[src/rtl/pipeif_fetch_pkg.sv]
// Shared constants and types for the instruction-fetch stage.
package pipeif_fetch_pkg;

  // Next-PC source select driven by the control unit.
  localparam logic [1:0] PCSRC_SEQ = 2'b00;
  localparam logic [1:0] PCSRC_BR  = 2'b01;
  localparam logic [1:0] PCSRC_JR  = 2'b10;
  localparam logic [1:0] PCSRC_J   = 2'b11;

  // Instruction presented to IF/ID when nothing has been fetched.
  localparam logic [31:0] NOP_INST = 32'h0000_0000;

  // Number of fetched words buffered ahead of IF/ID.
  localparam logic [1:0] QUEUE_DEPTH = 2'd2;

  // Fetch controller states.
  typedef enum logic [1:0] {
    ST_IDLE = 2'd0,
    ST_REQ  = 2'd1,
    ST_DROP = 2'd2
  } fetch_state_e;

  // One buffered fetch result: the sequential successor PC and the word.
  typedef struct packed {
    logic [31:0] pc4;
    logic [31:0] ins;
  } fetch_entry_t;

  // Clear the byte-offset bits so the memory only ever sees word addresses.
  function automatic logic [31:0] word_align(input logic [31:0] addr);
    return {addr[31:2], 2'b00};
  endfunction

endpackage

[src/rtl/pipeif_fetch_if_queue.sv]
// Two-entry FIFO of fetch results with push, pop and synchronous flush.
module pipeif_fetch_if_queue
  import pipeif_fetch_pkg::*;
(
  input  logic         clk,
  input  logic         clrn,
  input  logic         push_i,
  input  fetch_entry_t push_data_i,
  input  logic         pop_i,
  input  logic         flush_i,
  output logic [1:0]   count_o,
  output fetch_entry_t head_o
);

  logic       wr_ptr_q;
  logic       rd_ptr_q;
  logic [1:0] count_q;
  logic       do_push;
  logic       do_pop;

  // Pushes into a full queue and pops from an empty one are ignored.
  assign do_push = push_i && (count_q != QUEUE_DEPTH);
  assign do_pop  = pop_i && (count_q != 2'd0);

  // Storage: one register per slot, written when the write pointer selects it.
  for (genvar gi = 0; gi < 2; gi++) begin : g_entry
    localparam logic SLOT = 1'(gi);
    fetch_entry_t entry_q;

    // Capture the pushed word into this slot.
    always_ff @(posedge clk or negedge clrn) begin
      if (!clrn) begin
        entry_q <= '0;
      end else if (do_push && !flush_i && (wr_ptr_q == SLOT)) begin
        entry_q <= push_data_i;
      end
    end
  end

  // Pointer and occupancy bookkeeping; flush wins over push and pop.
  always_ff @(posedge clk or negedge clrn) begin
    if (!clrn) begin
      wr_ptr_q <= 1'b0;
      rd_ptr_q <= 1'b0;
      count_q  <= 2'd0;
    end else if (flush_i) begin
      wr_ptr_q <= 1'b0;
      rd_ptr_q <= 1'b0;
      count_q  <= 2'd0;
    end else begin
      if (do_push) wr_ptr_q <= ~wr_ptr_q;
      if (do_pop)  rd_ptr_q <= ~rd_ptr_q;
      count_q <= count_q + 2'(do_push) - 2'(do_pop);
    end
  end

  assign count_o = count_q;
  assign head_o  = rd_ptr_q ? g_entry[1].entry_q : g_entry[0].entry_q;

endmodule

[src/rtl/pipeif_fetch.sv]
// Instruction-fetch stage: next-PC selection, memory handshake, and a
// two-word buffer feeding the IF/ID register, with wrong-path flushing.
module pipeif_fetch
  import pipeif_fetch_pkg::*;
#(
  parameter logic [31:0] RESET_PC = 32'h0000_0000
) (
  input  logic        clk,
  input  logic        clrn,
  input  logic [1:0]  pcsource,
  input  logic [31:0] bpc,
  input  logic [31:0] rpc,
  input  logic [31:0] jpc,
  input  logic        wpc,
  output logic        imem_req,
  output logic [31:0] imem_addr,
  input  logic [31:0] imem_rdata,
  input  logic        imem_ready,
  output logic [31:0] pc4,
  output logic [31:0] ins,
  output logic        if_valid
);

  fetch_state_e state_q, state_d;
  logic [31:0]  fpc_q, fpc_d;     // next address to fetch
  logic [31:0]  areg_q, areg_d;   // address of the transaction in flight
  logic         pend_q, pend_d;   // a request has been issued but not accepted

  logic         redirect;
  logic [31:0]  target;
  logic         req_c;
  logic         push_c;
  logic         pop_c;
  logic         flush_c;
  logic [1:0]   q_count;
  fetch_entry_t q_head;
  fetch_entry_t q_push_data;

  assign redirect = (pcsource != PCSRC_SEQ);

  // Redirect target chosen by pcsource; used exactly as supplied.
  always_comb begin
    target = bpc;
    unique case (pcsource)
      PCSRC_BR: target = bpc;
      PCSRC_JR: target = rpc;
      PCSRC_J:  target = jpc;
      default:  target = bpc;
    endcase
  end

  // Controller state, fetch PC and in-flight address registers.
  always_ff @(posedge clk or negedge clrn) begin
    if (!clrn) begin
      state_q <= ST_IDLE;
      fpc_q   <= RESET_PC;
      areg_q  <= RESET_PC;
      pend_q  <= 1'b0;
    end else begin
      state_q <= state_d;
      fpc_q   <= fpc_d;
      areg_q  <= areg_d;
      pend_q  <= pend_d;
    end
  end

  // Next-state logic, request generation and queue control.
  always_comb begin
    state_d = state_q;
    fpc_d   = fpc_q;
    areg_d  = areg_q;
    pend_d  = pend_q;
    req_c   = 1'b0;
    push_c  = 1'b0;
    flush_c = 1'b0;

    unique case (state_q)
      ST_IDLE: begin
        state_d = ST_REQ;
        if (redirect) fpc_d = target;
      end

      ST_REQ: begin
        // Registered count keeps at most one transaction in flight; once
        // issued, the request is held until the memory accepts it.
        req_c = pend_q || (q_count < QUEUE_DEPTH);
        if (req_c && !pend_q) areg_d = fpc_q;

        if (redirect) begin
          fpc_d   = target;
          flush_c = 1'b1;
          if (req_c && !imem_ready) begin
            // The stale request cannot be withdrawn; let it drain first.
            state_d = ST_DROP;
            pend_d  = 1'b1;
          end else begin
            pend_d  = 1'b0;
          end
        end else if (req_c && imem_ready) begin
          push_c = 1'b1;
          fpc_d  = fpc_q + 32'd4;
          pend_d = 1'b0;
        end else if (req_c) begin
          pend_d = 1'b1;
        end
      end

      ST_DROP: begin
        // Finish the wrong-path transaction and throw its data away.
        req_c = 1'b1;
        if (redirect) fpc_d = target;
        if (imem_ready) begin
          state_d = ST_REQ;
          pend_d  = 1'b0;
        end
      end

      default: begin
        state_d = ST_IDLE;
        pend_d  = 1'b0;
      end
    endcase
  end

  // IF/ID consumes the head only when the hazard unit lets the PC advance.
  assign pop_c = wpc && if_valid && !redirect;

  assign q_push_data = '{pc4: fpc_q + 32'd4, ins: imem_rdata};

  pipeif_fetch_if_queue u_queue (
    .clk         (clk),
    .clrn        (clrn),
    .push_i      (push_c),
    .push_data_i (q_push_data),
    .pop_i       (pop_c),
    .flush_i     (flush_c),
    .count_o     (q_count),
    .head_o      (q_head)
  );

  assign imem_req  = req_c;
  assign imem_addr = word_align(pend_q ? areg_q : fpc_q);
  assign if_valid  = (q_count != 2'd0);
  assign ins       = if_valid ? q_head.ins : NOP_INST;
  assign pc4       = if_valid ? q_head.pc4 : 32'h0000_0000;

endmodule

[config.mk]
export PLATFORM = ihp-sg13g2
export DESIGN_NAME = pipeif_fetch
export DESIGN_NICKNAME = d
export VERILOG_FILES = /design/src/rtl/pipeif_fetch_pkg.sv /design/src/rtl/pipeif_fetch_if_queue.sv /design/src/rtl/pipeif_fetch.sv
export SDC_FILE = /design/constraint.sdc
export NUM_CORES = 1
export LEC_CHECK = 0
export ABC_CLOCK_PERIOD_IN_PS = 1890
export BUFFER_PORTS_ARGS = -buffer_cell sg13g2_buf_4
export CORE_MARGIN = 20
export CORE_UTILIZATION = 57
export DETAILED_ROUTE_END_ITERATION = 6
export PLACE_DENSITY = 0.94
export REMOVE_ABC_BUFFERS = 1
export SYNTH_ARGS = -nofsm -noshare
export SYNTH_HDL_FRONTEND = slang
export SYNTH_SLANG_ARGS = --single-unit
[constraint.sdc]
create_clock -name clk -period 1.89 [get_ports clk]
set_clock_uncertainty 0.1 [all_clocks]
set_input_delay 0.378 -clock clk [delete_from_list [all_inputs] [get_ports clk]]
set_output_delay 0.378 -clock clk [all_outputs]
set_load 0.1 [all_outputs]
[ihp-sg13g2_excerpts/config.mk]
# Excerpt of ihp-sg13g2/config.mk
# A value set with ?= is a default, which the design's own settings replace.
export DONT_USE_CELLS += \
sg13g2_lgcp_1 \
sg13g2_sighold \
sg13g2_slgcp_1 \
sg13g2_dfrbp_2
export IO_PLACER_V ?= Metal2
export IO_PLACER_H ?= Metal3
export MIN_ROUTING_LAYER    ?= Metal2
export MAX_ROUTING_LAYER    ?= Metal5
[ihp-sg13g2_excerpts/tech.lef]
# Excerpt of ihp-sg13g2/lef/sg13g2_tech.lef
LAYER Metal1
  TYPE ROUTING ;
  DIRECTION HORIZONTAL ;
  PITCH 0.42 ;
  WIDTH 0.16 ;
END Metal1
LAYER Metal2
  TYPE ROUTING ;
  DIRECTION VERTICAL ;
  PITCH 0.48 ;
  WIDTH 0.20 ;
END Metal2
LAYER Metal3
  TYPE ROUTING ;
  DIRECTION HORIZONTAL ;
  PITCH 0.42 ;
  WIDTH 0.20 ;
END Metal3
LAYER Metal4
  TYPE ROUTING ;
  DIRECTION VERTICAL ;
  PITCH 0.48 ;
  WIDTH 0.20 ;
END Metal4
LAYER Metal5
  TYPE ROUTING ;
  DIRECTION HORIZONTAL ;
  PITCH 0.42 ;
  WIDTH 0.20 ;
END Metal5
# Excerpt of ihp-sg13g2/lef/sg13g2_stdcell.lef
SITE CoreSite
  CLASS CORE ;
  SIZE 0.48 BY 3.78 ;
END CoreSite
[ihp-sg13g2_excerpts/setRC.tcl]
# Excerpt of ihp-sg13g2/setRC.tcl
# Resistance in kohm and capacitance in pF, per um of wire. Final timing uses extracted values instead.
set_layer_rc -layer Metal2 -resistance 2.53519E-03 -capacitance 1.69121E-04
set_layer_rc -layer Metal3 -resistance 1.54329E-03 -capacitance 1.82832E-04
set_layer_rc -layer Metal4 -resistance 6.31424E-04 -capacitance 1.66454E-04
set_layer_rc -layer Metal5 -resistance 6.84051E-04 -capacitance 8.57431E-05
set_wire_rc -signal -resistance 2.07259E-03 -capacitance 1.73072E-04
set_wire_rc -clock -resistance 2.48603E-03 -capacitance 1.44812E-04
[ihp-sg13g2_excerpts/cells.lib]
/* Excerpt of the cell library that the flow read, with its values unchanged. Cells: for some kinds
   of gate, the type with the most total area after synthesis of the first run. It also covers part
   of the worst setup path after synthesis of the first run. Delay tables are given for some arcs of
   that path, cut to the rows and columns near its slews and loads. The other tables are samples,
   cut to their first index points. Other cells, attributes and tables are omitted. */
/* ihp-sg13g2/lib/sg13g2_stdcell_typ_1p20V_25C.lib */
library (sg13g2_stdcell_typ_1p20V_25C) {
  delay_model : table_lookup;
  capacitive_load_unit (1,pf);
  leakage_power_unit : "1pW";
  time_unit : "1ns";
  voltage_unit : "1V";
  nom_temperature : 25;
  nom_voltage : 1.2;
  operating_conditions (sg13g2_stdcell_typ_1p20V_25C) {
    process : 1;
    temperature : 25;
    voltage : 1.2;
  }
  lu_table_template (TIMING_DELAY_7x7ds1) {
    variable_1 : input_net_transition;
    variable_2 : total_output_net_capacitance;
  }
  power_lut_template (passive_POWER_7x1ds1) {
    variable_1 : input_transition_time;
  }
  cell (sg13g2_a21oi_1) {
    area : 9.072;
    cell_leakage_power : 114.477;
    pin (Y) {
      direction : "output";
      function : "!((A1*A2)+B1)";
    }
    pin (A1) {
      direction : "input";
      capacitance : 0.00301392;
    }
    pin (A2) {
      direction : "input";
      capacitance : 0.00304949;
    }
    pin (B1) {
      direction : "input";
      capacitance : 0.00287829;
    }
  }
  cell (sg13g2_buf_2) {
    area : 9.072;
    pin (X) {
      direction : "output";
      function : "A";
      timing () {
        related_pin : "A";
        timing_sense : positive_unate;
        timing_type : combinational;
        cell_fall (TIMING_DELAY_7x7ds1) {
          index_1 ("0.0186, 0.0966");
          index_2 ("0.001, 0.0468, 0.078");
          values ( \
            "0.0610477, 0.122568, 0.157706", \
            "0.0973287, 0.160149, 0.195372" \
          );
        }
      }
    }
    pin (A) {
      direction : "input";
      capacitance : 0.00261926;
    }
  }
  cell (sg13g2_dfrbpq_1) {
    area : 48.9888;
    cell_leakage_power : 510.516;
    pin (Q) {
      direction : "output";
      function : "IQ";
      timing () {
        related_pin : "CLK";
        timing_sense : non_unate;
        timing_type : rising_edge;
        cell_fall (TIMING_DELAY_7x7ds1) {
          index_1 ("0.0186, 0.0966");
          index_2 ("0.001, 0.0234");
          values ( \
            "0.154285, 0.209118", \
            "0.191894, 0.246853" \
          );
        }
      }
    }
    pin (CLK) {
      direction : "input";
      capacitance : 0.00276968;
      internal_power () {
        rise_power (passive_POWER_7x1ds1) {
          index_1 ("0.0186, 0.0966");
          values ( \
            "0.0110468, 0.0106605" \
          );
        }
      }
    }
    pin (D) {
      direction : "input";
      capacitance : 0.00141962;
    }
    pin (RESET_B) {
      direction : "input";
      capacitance : 0.00508666;
    }
    ff (IQ,IQN) {
      clear : "RESET_B'";
      clocked_on : "CLK";
      next_state : "D";
    }
  }
  cell (sg13g2_mux2_1) {
    area : 18.144;
    cell_leakage_power : 246.339;
    pin (X) {
      direction : "output";
      function : "(!S*A0)+(S*A1)";
    }
    pin (A0) {
      direction : "input";
      capacitance : 0.00278055;
    }
    pin (A1) {
      direction : "input";
      capacitance : 0.00288461;
    }
    pin (S) {
      direction : "input";
      capacitance : 0.00505031;
    }
  }
  cell (sg13g2_nand2_1) {
    area : 7.2576;
    cell_leakage_power : 81.2456;
    pin (Y) {
      direction : "output";
      function : "!(A*B)";
    }
    pin (A) {
      direction : "input";
      capacitance : 0.00288593;
    }
    pin (B) {
      direction : "input";
      capacitance : 0.00297812;
    }
  }
  cell (sg13g2_nand2b_1) {
    area : 9.072;
    pin (Y) {
      direction : "output";
      function : "!(!A_N*B)";
      timing () {
        related_pin : "A_N";
        timing_sense : positive_unate;
        timing_type : combinational;
        cell_fall (TIMING_DELAY_7x7ds1) {
          index_1 ("0.0186, 0.0966, 0.174");
          index_2 ("0.001, 0.0234, 0.039");
          values ( \
            "0.0626503, 0.158686, 0.222765", \
            "0.0948581, 0.191487, 0.25572", \
            "0.11484, 0.211766, 0.276001" \
          );
        }
      }
    }
    pin (A_N) {
      direction : "input";
      capacitance : 0.00224218;
    }
    pin (B) {
      direction : "input";
      capacitance : 0.00302537;
    }
  }
  cell (sg13g2_o21ai_1) {
    area : 9.072;
    pin (Y) {
      direction : "output";
      function : "!((A1+A2)*B1)";
      timing () {
        related_pin : "A1";
        timing_sense : negative_unate;
        timing_type : combinational;
        cell_rise (TIMING_DELAY_7x7ds1) {
          index_1 ("0.0186, 0.0966");
          index_2 ("0.0648, 0.108, 0.18");
          values ( \
            "0.508018, 0.804765, 1.29807", \
            "0.540956, 0.837477, 1.33134" \
          );
        }
      }
    }
    pin (A1) {
      direction : "input";
      capacitance : 0.00337155;
    }
    pin (A2) {
      direction : "input";
      capacitance : 0.0033406;
    }
    pin (B1) {
      direction : "input";
      capacitance : 0.00320963;
    }
  }
}
# Cells and area after synthesis of the first run, for the excerpt's cell types

Cells by type:

| library cell                  | number | total area (µm²) |
|---|---|---|
| dfrbpq_1                      | 197    | 9650.8 |
| mux2_1                        | 127    | 2304.3 |
| nand2_1                       | 184    | 1335.4 |
| a21oi_1                       | 131    | 1188.4 |
| o21ai_1                       | 129    | 1170.3 |
| nand2b_1                      | 75     | 680.4 |
| buf_2                         | 39     | 353.8 |
| types not in the excerpt (29) | 314    | 3399.5 |
| all cells                     | 1196   | 20083.0 |

# Cell delays on the worst setup path before layout of the first run

OpenSTA, ideal clock, no wires.

Kind: reg2out
Launch clock arrival: 0.0000 ns

Arc by arc:

| library cell | timing arc | edge in and out | input slew (ns) | output load (pF) | cell delay (ns) | output arrival (ns) |
|---|---|---|---|---|---|---|
| dfrbpq_1     | CLK->Q     | rise->fall      | 0.0000          | 0.0026           | 0.1492          | 0.1492 |
| buf_2        | A->X       | fall->fall      | 0.0190          | 0.0248           | 0.0932          | 0.2424 |
| nand2b_1     | A_N->Y     | fall->fall      | 0.0502          | 0.0099           | 0.1140          | 0.3564 |
| buf_2        | A->X       | fall->fall      | 0.0735          | 0.0322           | 0.1292          | 0.4856 |
| o21ai_1      | A1->Y      | fall->rise      | 0.0619          | 0.1000           | 0.7680          | 1.2536 |

Data arrival time: 1.2536 ns
Data required time: 1.4120 ns
Path slack: 0.1584 ns

==> impl_metrics.tcl, run 1 <==
set metrics [dict create \
    grt-ovfl-total 0 \
    path_buf_inv 4 \
    critical-path-max-stage-delay_ns 0.21 \
    critPathLaunch "u_queue.count_o[0]$_DFF_PN0_" \
    final-instance-count-excl-fill 1547 \
    grt_pass1_wl_um 72000 \
    synthMuxAreaShare_pct 11.7 \
    dp_hpwl_um 37400 \
    violations "fanout limit" \
    syn_inst 1196 \
    clockRootBuffer "buf_8" \
    dr_wl_metal3_um 20700 \
    drc_errors 0 \
    power_uw 18000 \
    synth.area.top_cells "dfrbpq_1 48%, mux2_1 11%, nand2_1 6.6%, a21oi_1 5.9%, o21ai_1 5.8%" \
    cap_violations 0 \
    wl_metal2_um 24300 \
    cts.clk_slew.worst_paths_ns 0.03 \
    power.switching_uw 5600 \
    dr.max_layer_used "Metal5" \
    r2r_start "fpc_q[3]$_DFFE_PN0P_" \
    fin_crit_ns 1.82 \
    wl_per_cell_um 31.1 \
    ys_types 36 \
    yosysTopAreaCell "dfrbpq_1" \
    cts.path.max_buffers 3 \
    yosysMostFrequentCell "dfrbpq_1" \
    synth_xor_area_share_pct 2.10 \
    ys_seq_area_share_pct 48.1 \
    ant_nets 0 \
    p_comb_share_pct 31.0 \
    status "finished, violations left" \
    start_util_pct 59.1 \
    postCtsHoldBufs 0 \
    drtIter0Drc 757 \
    worstSetupStartpointType "flop" \
    tightest_slew_ns 0.397 \
    synth_common_cells "197 x dfrbpq_1, 184 x nand2_1, 131 x a21oi_1" \
    slowest_stage "dfrbpq_1" \
    clk_latency_ns 0.37 \
    vias 10200 \
    n_antenna_cell 0 \
    fin_crit_sh_pct 96.5 \
    cts_tree "done" \
    ios 232 \
    cp_data_required_time_ns 1.41 \
    area_delta_synth_final_pct 25.7 \
    pwr-share-seq_pct 47.8 \
    nets 1678 \
    hold_viol_final 0 \
    wl_um 48100 \
    max_freq_mhz 548 \
    num_tap_cells 0 \
    stdcell_area_um2 25200 \
    slew_headroom_pct 84.2 \
    synth_comb_area_leader "simple AND/OR/NAND/NOR gates" \
    gp_congestion 0.593 \
    rows 48 \
    syn-cell-area_um2 20100 \
    cts_buffers 49 \
    synth_top_area_share_pct 48.1 \
    coreArea_um2 34000 \
    power.internal_uw 12400 \
    crit_path_frequent_cell "buf_4" \
    p_leak_uw 0.784 \
    clkPwrFrac_pct 21.2 \
    htreeDepth 5 \
    r2r_slack_ns 0.12 \
    fillers 1331 \
    synth-simple-area-share_pct 17.7 \
    metal4_length_um 2990 \
    dieArea_um2 51900 \
    chipHeight_um 228 \
    grt_usage_pct 12.1 \
    hold_class "input port to flop" \
    worstPathArrival_ns 1.35 \
    drv_fanout 1 \
    p_per_area_nw_per_um2 713 \
    worst-path-stages 6 \
    first_global_vias 9908 \
    synth.ff_latch_count 197 \
    place_inst 1490 \
    grt_max_degree 17 \
    final-setup-viol-count 0 \
    end_kind "output port" \
    place_area_um2 23600 \
    drive_gt1_share_pct 21.4 \
    vdd_drop_max_v 0.0138 \
    swShare_pct 31.1 \
    die_w_um 228 \
    portBuffers 229 \
    dr.pass1.iters 5 \
    synth_compound_area_share_pct 13.3 \
    path_class "flop to output port" \
    endpoint "ins[26]" \
    crit_family "buffers and inverters" \
    syn_area_per_cell_um2 16.8 \
    r2r-end "u_queue.g_entry[1].entry_q[56]$_DFFE_PN0P_" \
    cts.sinks 197 \
    synth_flop_cell "dfrbpq_1" \
    worstPathCellList "nor2_1 -> buf_4 -> buf_4 -> buf_4 -> a21oi_1 -> buf_8" \
    slew_viol_final 0 \
    crit_fanout 8 \
    reg2regPathDepth 7 \
    vias_per_cell 6.57 \
    yosysWarnings 1 \
    grt_antenna_before_repair 0 \
]
-- power by group through the flow --
stage	Clock (uW)	Combinational, uW	Sequential [uW]
floorplan	0	3880	8450
global placement	0	5320	8530
detailed placement	0	5470	8620
CTS	3810	5540	8590
global route	4000	5910	8720
finish	3820	5590	8610
-- cell usage in the layout, fill, tap and decap left out, drive strengths merged, types with 11 or more instances in the layout --
| cell type | Yosys | layout |
|---|---|---|
| buf | 127 | 472 |
| dfrbpq | 197 | 197 |
| nand2 | 184 | 184 |
| a21oi | 132 | 132 |
| o21ai | 129 | 129 |
| mux2 | 129 | 129 |
| nand2b | 75 | 75 |
| and2 | 25 | 25 |
| nor2 | 25 | 25 |
| inv | 19 | 24 |
| nand3 | 21 | 21 |
| nand4 | 18 | 18 |
| a22oi | 17 | 17 |
| xnor2 | 17 | 17 |
| xor2 | 12 | 12 |
| nor2b | 11 | 11 |
-- logic make-up after synthesis --
| group | after synthesis |
|---|---|
| AND/OR/NAND/NOR | 407 |
| AO/OA/AOI/OAI | 287 |
| flip-flops | 197 |
| buffers and inverters | 146 |
| multiplexers | 129 |
| XOR/XNOR | 29 |
| other | 1 |
-- per-layer routing --
metal,vias up,global-route usage (%)
Metal4,9,0.910
Metal3,460,18.4
Metal2,4756,30.6
Metal5,-,0
Metal1,4933,-
-- repair_timing --
| action | CTS | global route |
|---|---|---|
| setup endpoints to repair | 20 | 64 |
| hold endpoints to repair | 0 | 0 |
| pin swaps | 0 | 1 |
| setup buffers | 0 | 3 |
| resized for setup | 7 | 18 |
-- how the worst min path moves through the flow --
stage                                                             to                                       start  cells past startpoint
final                                         state_q[1]$_DFFE_PN0P_                                  imem_ready                      2
after global routing                          state_q[1]$_DFFE_PN0P_                                  imem_ready                      2
after detailed placement  u_queue.g_entry[0].entry_q[53]$_DFFE_PN0P_  u_queue.g_entry[0].entry_q[53]$_DFFE_PN0P_                      2
after global placement    u_queue.g_entry[0].entry_q[45]$_DFFE_PN0P_  u_queue.g_entry[0].entry_q[45]$_DFFE_PN0P_                      2
after CTS                                     state_q[1]$_DFFE_PN0P_                                  imem_ready                      2
after floorplan           u_queue.g_entry[1].entry_q[62]$_DFFE_PN0P_  u_queue.g_entry[1].entry_q[62]$_DFFE_PN0P_                      2
-- state kept, by name (all words and copies together), names as in the netlist --
signal and flops:
u_queue.count_o 2, u_queue.rd_ptr_q 1, fpc_q 32, u_queue.wr_ptr_q 1, u_queue.g_entry.entry_q 128, areg_q 30, state_q 2, pend_q 1
-- cell type report --
type | count | area [um^2] | area share [%]
Inverter | 19 | 103 | 0.410
Sequential cell | 197 | 9650 | 38.2
Multi-Input combinational cell | 852 | 9020 | 35.7
Tie cell | 2 | 14.5 | 0.0575
Timing Repair Buffer | 423 | 4930 | 19.5
Clock buffer | 49 | 1500 | 5.96
Clock inverter | 5 | 27.2 | 0.108
-- per-stage QoR --
step / utilization, % / TNS (ns) / setup slack, ns / hold slack [ns]
after floorplan: - / -432.49 / -2.89 / 0.163
after detailed placement: 69.4 / 0 / 0.126 / 0.176
after CTS: 74.0 / 0 / 0.00793 / 0.0444
after global routing: 74.3 / -0.000217 / -0.000217 / 0.0237
after global placement: 69.4 / 0 / 0.186 / 0.172
final: 74.3 / 0 / 0.0661 / 0.0630
Power figures use the tool's default switching activity.
==> inputs of run 2 (changes only) <==
- SETUP_SLACK_MARGIN: not set -> 0.2
==> run 2 against run 1 <==
Effect of this change:
- the flow still finishes with violations (fanout limit)
- total power grew 6.0%
- utilization grew 6.1 points
- first-iteration DRC count grew 36%
- critical path depth is the same
- worst setup slack gained 0.068 ns
- die area is the same
- sequential share of layout area shrank 2.9 points
- largest power group unchanged
- highest routed layer unchanged
==> impl_metrics.tcl, run 2 (same netlist as run 1, synthesis figures left out) <==
set metrics [dict create \
    status "finished, violations left" \
    violations "fanout limit" \
    path_class "flop to output port" \
    top_regs "u_queue.g_entry.entry_q x128, fpc_q x32, areg_q x30" \
    rows 48 \
    final_cell_mix "192 x dfrbpq_1, 166 x buf_4, 157 x nand2_1" \
    ios 232 \
    drive_gt1_share_pct 29.6 \
    start_util_pct 59.1 \
    coreArea_um2 34000 \
    slew_viol_final 0 \
    vdd_drop_max_v 0.0127 \
    hold_viol_final 0 \
    p_per_area_nw_per_um2 699 \
    top_register "u_queue.g_entry.entry_q" \
    power.switching_uw 6130 \
    largest_reg_flops 128 \
    chipHeight_um 228 \
    n_antenna_cell 0 \
    cts_tree "done" \
    wl_um 56900 \
    gp_congestion 0.593 \
    htreeDepth 5 \
    postCtsHoldBufs 0 \
    pwr-share-seq_pct 45.6 \
    end_kind "output port" \
    grt-ovfl-total 0 \
    pre_cts_ws_ns 0.126 \
    final-instance-count-excl-fill 1575 \
    hold_class "input port to flop" \
    drv_fanout 1 \
    grt_usage_pct 12.8 \
    wl_per_cell_um 36.1 \
    tightest_slew_ns 0.423 \
    cp_data_required_time_ns 1.41 \
    worstPathArrival_ns 1.28 \
    cts_buffers 49 \
    portBuffers 229 \
    metal4_length_um 6630 \
    setup_slack_ns 0.134 \
    area_delta_synth_final_pct 36.0 \
    dp_hpwl_um 37400 \
    mostFrequentLayoutCell "dfrbpq_1" \
    cts.clk_slew.worst_paths_ns 0.04 \
    final-setup-viol-count 0 \
    clockRootBuffer "buf_8" \
    clk_latency_ns 0.38 \
    vias_per_cell 7.02 \
    fin_crit_ns 1.76 \
    fillers 1068 \
    cts.path.max_buffers 3 \
    reg2regPathDepth 7 \
    dieArea_um2 51900 \
    max_freq_mhz 570 \
    hold_path_depth 2 \
    drtIter0Drc 1031 \
    slew_headroom_pct 83.1 \
    p_comb_share_pct 34.1 \
    vias 11100 \
    p_leak_uw 0.742 \
    die_w_um 228 \
    ant_nets 0 \
    crit_fanout 8 \
    swShare_pct 32.1 \
    num_tap_cells 0 \
    drc_errors 0 \
    dr_wl_metal3_um 22700 \
    cap_violations 0 \
    worstSetupStartpointType "flop" \
    r2r_slack_ns 0.18 \
    place_inst 1490 \
    fin_crit_sh_pct 92.9 \
    clkPwrFrac_pct 20.3 \
    wl_metal2_um 27600 \
    grt_antenna_before_repair 0 \
    power.internal_uw 13000 \
    grt_pass1_wl_um 76000 \
    nets 1706 \
    rsz0062_at_grt "true" \
    cts.sinks 197 \
    first_global_vias 10100 \
    grt_max_degree 17 \
    dr.pass1.iters 5 \
]
run 2: cell types whose count changed in the layout (fill, tap and decap cells not counted), moves of 14 or more:
cell,change
nand2_2,+27
buf_1,-14
buf_4,-69
a21oi_1,-56
a21oi_2,+56
buf_8,+97
nand2_1,-27
run 2: area by class of cell:
class,count,area (um^2),share of cell area (%)
multi-input combinational,852,9440,34.6
clock inverter,5,27.2,0.0996
clock buffer,49,1500,5.51
tie,2,14.5,0.0531
inverter,19,105,0.385
sequential,197,9660,35.4
timing repair buffer,451,6570,24.0
run 2: worst max-delay path, stage by stage (launching register included):
cell      delay (ns)
dfrbpq_2        0.28
buf_8           0.14
buf_2           0.09
buf_8           0.07
nand2_1         0.07
a21oi_2         0.12
buf_8           0.14
run 2: repair_timing:
action / 4_1_cts / 5_1_grt
resized for setup: 131 / 152
endpoints found under the setup margin: 111 / 193
hold endpoints to repair: 0 / 0
setup buffers: 6 / 25
pin swaps: 8 / 48
run 2: through the flow:
stage	utilization, %	TNS [ns]	cell area, um^2	hold slack (ns)	total power, uW
6_report	80.4	0	27300	0.0545	19100
5_1_grt	80.4	0	27300	0.0272	19700
4_1_cts	76.8	0	26100	0.0443	18300
3_5_place_dp	69.4	0	23600	0.176	14100
3_3_place_gp	69.4	0	23600	0.172	13900
2_1_floorplan	-	-432.49	18800	0.163	12300
run 2: layer usage:
layer	GRT usage, %	share of wire, %
Metal2	32.6	48
Metal3	18.8	40
Metal4	1.54	12
Metal5	0	0.15
run 2: power groups by stage:
stage,clock network (uW),registers [uW],logic (uW)
finish,3870,8710,6510
global route,4030,8810,6820
CTS,3810,8590,5910
detailed placement,0,8620,5470
global placement,0,8530,5320
floorplan,0,8450,3880
run 2: path summary, 6_finish.rpt:
| kind | start | end |
|---|---|---|
| max | u_queue.rd_ptr_q$_DFFE_PN0P_ | pc4[23] |
| max in group asynchronous | clrn | u_queue.g_entry[0].entry_q[18]$_DFFE_PN0P_ |
| min reg2reg | u_queue.g_entry[1].entry_q[38]$_DFFE_PN0P_ | u_queue.g_entry[1].entry_q[38]$_DFFE_PN0P_ |
| min in group asynchronous | clrn | pend_q$_DFFE_PN0P_ |
| min | imem_ready | state_q[1]$_DFFE_PN0P_ |
| max reg2reg | fpc_q[3]$_DFFE_PN0P_ | fpc_q[26]$_DFFE_PN0P_ |
==> inputs of run 3 (changes only) <==
- MAX_ROUTING_LAYER: not set -> Metal4
- REMOVE_ABC_BUFFERS: 1 -> not set
==> run 3 against run 2 <==
Effect of this change:
- the run still ends with fanout limit unresolved
- sequential power is essentially flat
- clock-buffer cell count is the same
- die area is the same
==> impl_metrics.tcl, run 3 (same netlist as run 1, synthesis figures left out) <==
set metrics [dict create \
    status "finished, violations left" \
    violations "fanout limit" \
    worstSetupStartpointType "flop" \
    dr.max_layer_used "Metal4" \
    num_tap_cells 0 \
    cts_buffers 49 \
    coreArea_um2 34000 \
    mostFrequentLayoutCell "dfrbpq_1" \
    critPathLaunch "state_q[1]$_DFFE_PN0P_" \
    setup_slack_ns 0.0934 \
    largest_reg_flops 128 \
    dieArea_um2 51900 \
    path_class "flop to flop" \
    clockRootBuffer "buf_8" \
    grt_usage_pct 18.8 \
    place_inst 1492 \
    postCtsHoldBufs 0 \
    pre_cts_ws_ns 0.142 \
    wl_metal2_um 27300 \
    r2r_slack_ns 0.09 \
    holdWs_ns 0.0677 \
    fin_crit_ns 1.80 \
    finish.utilization_pct 80.0 \
    crit_path_frequent_cell "buf_1" \
    die_w_um 228 \
    fin_crit_sh_pct 95.1 \
    grt_antenna_before_repair 0 \
    area_delta_synth_final_pct 35.3 \
    portBuffers 229 \
    drtIter0Drc 1046 \
    grt-ovfl-total 0 \
    start_util_pct 59.1 \
    vias_per_cell 7.05 \
    top_register "u_queue.g_entry.entry_q" \
    grt_max_degree 17 \
    dr_wl_metal3_um 24600 \
    r2r-end "fpc_q[3]$_DFFE_PN0P_" \
    cts.path.max_buffers 3 \
    final-instance-count-excl-fill 1577 \
    dr.pass1.iters 5 \
    drv_fanout 1 \
    r2r_start "state_q[1]$_DFFE_PN0P_" \
    cts.clk_slew.worst_paths_ns 0.03 \
    end_kind "flop" \
    critical-path-max-stage-delay_ns 0.23 \
    reg2regPathDepth 10 \
    fillers 1067 \
    vdd_drop_max_v 0.0115 \
    worstPathCellList "buf_1 -> nand3b_1 -> buf_4 -> buf_1 -> or2_1 -> nand2_1 -> buf_1 -> buf_1 -> o21ai_1 -> a22oi_1" \
    slowest_stage "buf_1" \
    cap_violations 0 \
    dp_hpwl_um 37800 \
    hold_viol_final 0 \
    first_global_vias 10900 \
    worstPathArrival_ns 1.92 \
    final_cell_mix "187 x dfrbpq_1, 176 x nand2_1, 167 x buf_4" \
    crit_fanout 8 \
    n_antenna_cell 0 \
    clk_latency_ns 0.38 \
    p_per_area_nw_per_um2 707 \
    cts_tree "done" \
    tightest_slew_ns 0.453 \
    top_regs "u_queue.g_entry.entry_q x128, fpc_q x32, areg_q x30" \
    gp_congestion 0.785 \
    endpoint "fpc_q[3]$_DFFE_PN0P_" \
    final-setup-viol-count 0 \
    p_leak_uw 0.747 \
    cts.sinks 197 \
    ant_nets 0 \
    grt_pass1_wl_um 80700 \
    max_freq_mhz 557 \
    vias 11100 \
    chipHeight_um 228 \
    wl_um 58200 \
    ios 232 \
    metal4_length_um 6390 \
    hold_class "input port to flop" \
    rows 48 \
    nets 1708 \
    rsz0062_at_grt "true" \
    wl_per_cell_um 36.9 \
    cp_data_required_time_ns 2.02 \
    drc_errors 0 \
    htreeDepth 5 \
    slew_headroom_pct 81.9 \
    setup_tns_ns 0 \
    slew_viol_final 0 \
    drive_gt1_share_pct 29.4 \
]
run 3: worst max-delay path, delay by kind of cell (launching register included):
kind	cells	cell delay, ns
AO/OA/AOI/OAI	2	0.24
AND/OR/NAND/NOR	3	0.37
flip-flops	1	0.19
buffers and inverters	5	0.76
run 3: area by class of cell:
cell class,count,area (um^2),share of cell area [%]
clock buffers,49,1500,5.53
tie cells,2,14.5,0.0534
multi-input cells,852,9390,34.5
repair buffers,453,6470,23.8
inverters,19,105,0.387
clock inverters,5,27.2,0.100
flip-flops and latches,197,9670,35.6
run 3: power by group:
group / internal, uW / total [uW] / switching, uW
sequential: 7890 / 8710 / 828
combinational: 2580 / 6610 / 4030
clock: 2520 / 3880 / 1360
total: 13000 / 19200 / 6220
run 3: timing repair:
item | 4_1_cts | 5_1_grt
pin swaps | 15 | 33
endpoints found under the setup margin | 107 | 213
setup buffers | 16 | 15
gates resized for setup | 182 | 90
run 3: worst min path at each step:
stage | from | depth (start not counted) | slack (ns) | endpoint
after floorplan | u_queue.g_entry[1].entry_q[62]$_DFFE_PN0P_ | 2 | 0.16 | u_queue.g_entry[1].entry_q[62]$_DFFE_PN0P_
after global placement | u_queue.g_entry[0].entry_q[43]$_DFFE_PN0P_ | 2 | 0.17 | u_queue.g_entry[0].entry_q[43]$_DFFE_PN0P_
after detailed placement | u_queue.g_entry[1].entry_q[58]$_DFFE_PN0P_ | 2 | 0.18 | u_queue.g_entry[1].entry_q[58]$_DFFE_PN0P_
after CTS | imem_ready | 2 | 0.04 | state_q[1]$_DFFE_PN0P_
after global routing | imem_ready | 2 | 0.05 | state_q[1]$_DFFE_PN0P_
final | imem_ready | 2 | 0.07 | state_q[1]$_DFFE_PN0P_
run 3: per-layer routing:
| metal | track usage, % | up-vias |
|---|---|---|
| Metal4 | 1.27 | 0 |
| Metal3 | 20.6 | 862 |
| Metal5 | - | - |
| Metal1 | - | 5008 |
| Metal2 | 33.9 | 5241 |
run 3: per-stage QoR:
stage / instance area [um^2] / total power [uW]
after floorplan: 20100 / 12500
after global placement: 23600 / 13900
after detailed placement: 23600 / 14100
after CTS: 26400 / 18400
after global routing: 27200 / 19700
final: 27200 / 19200
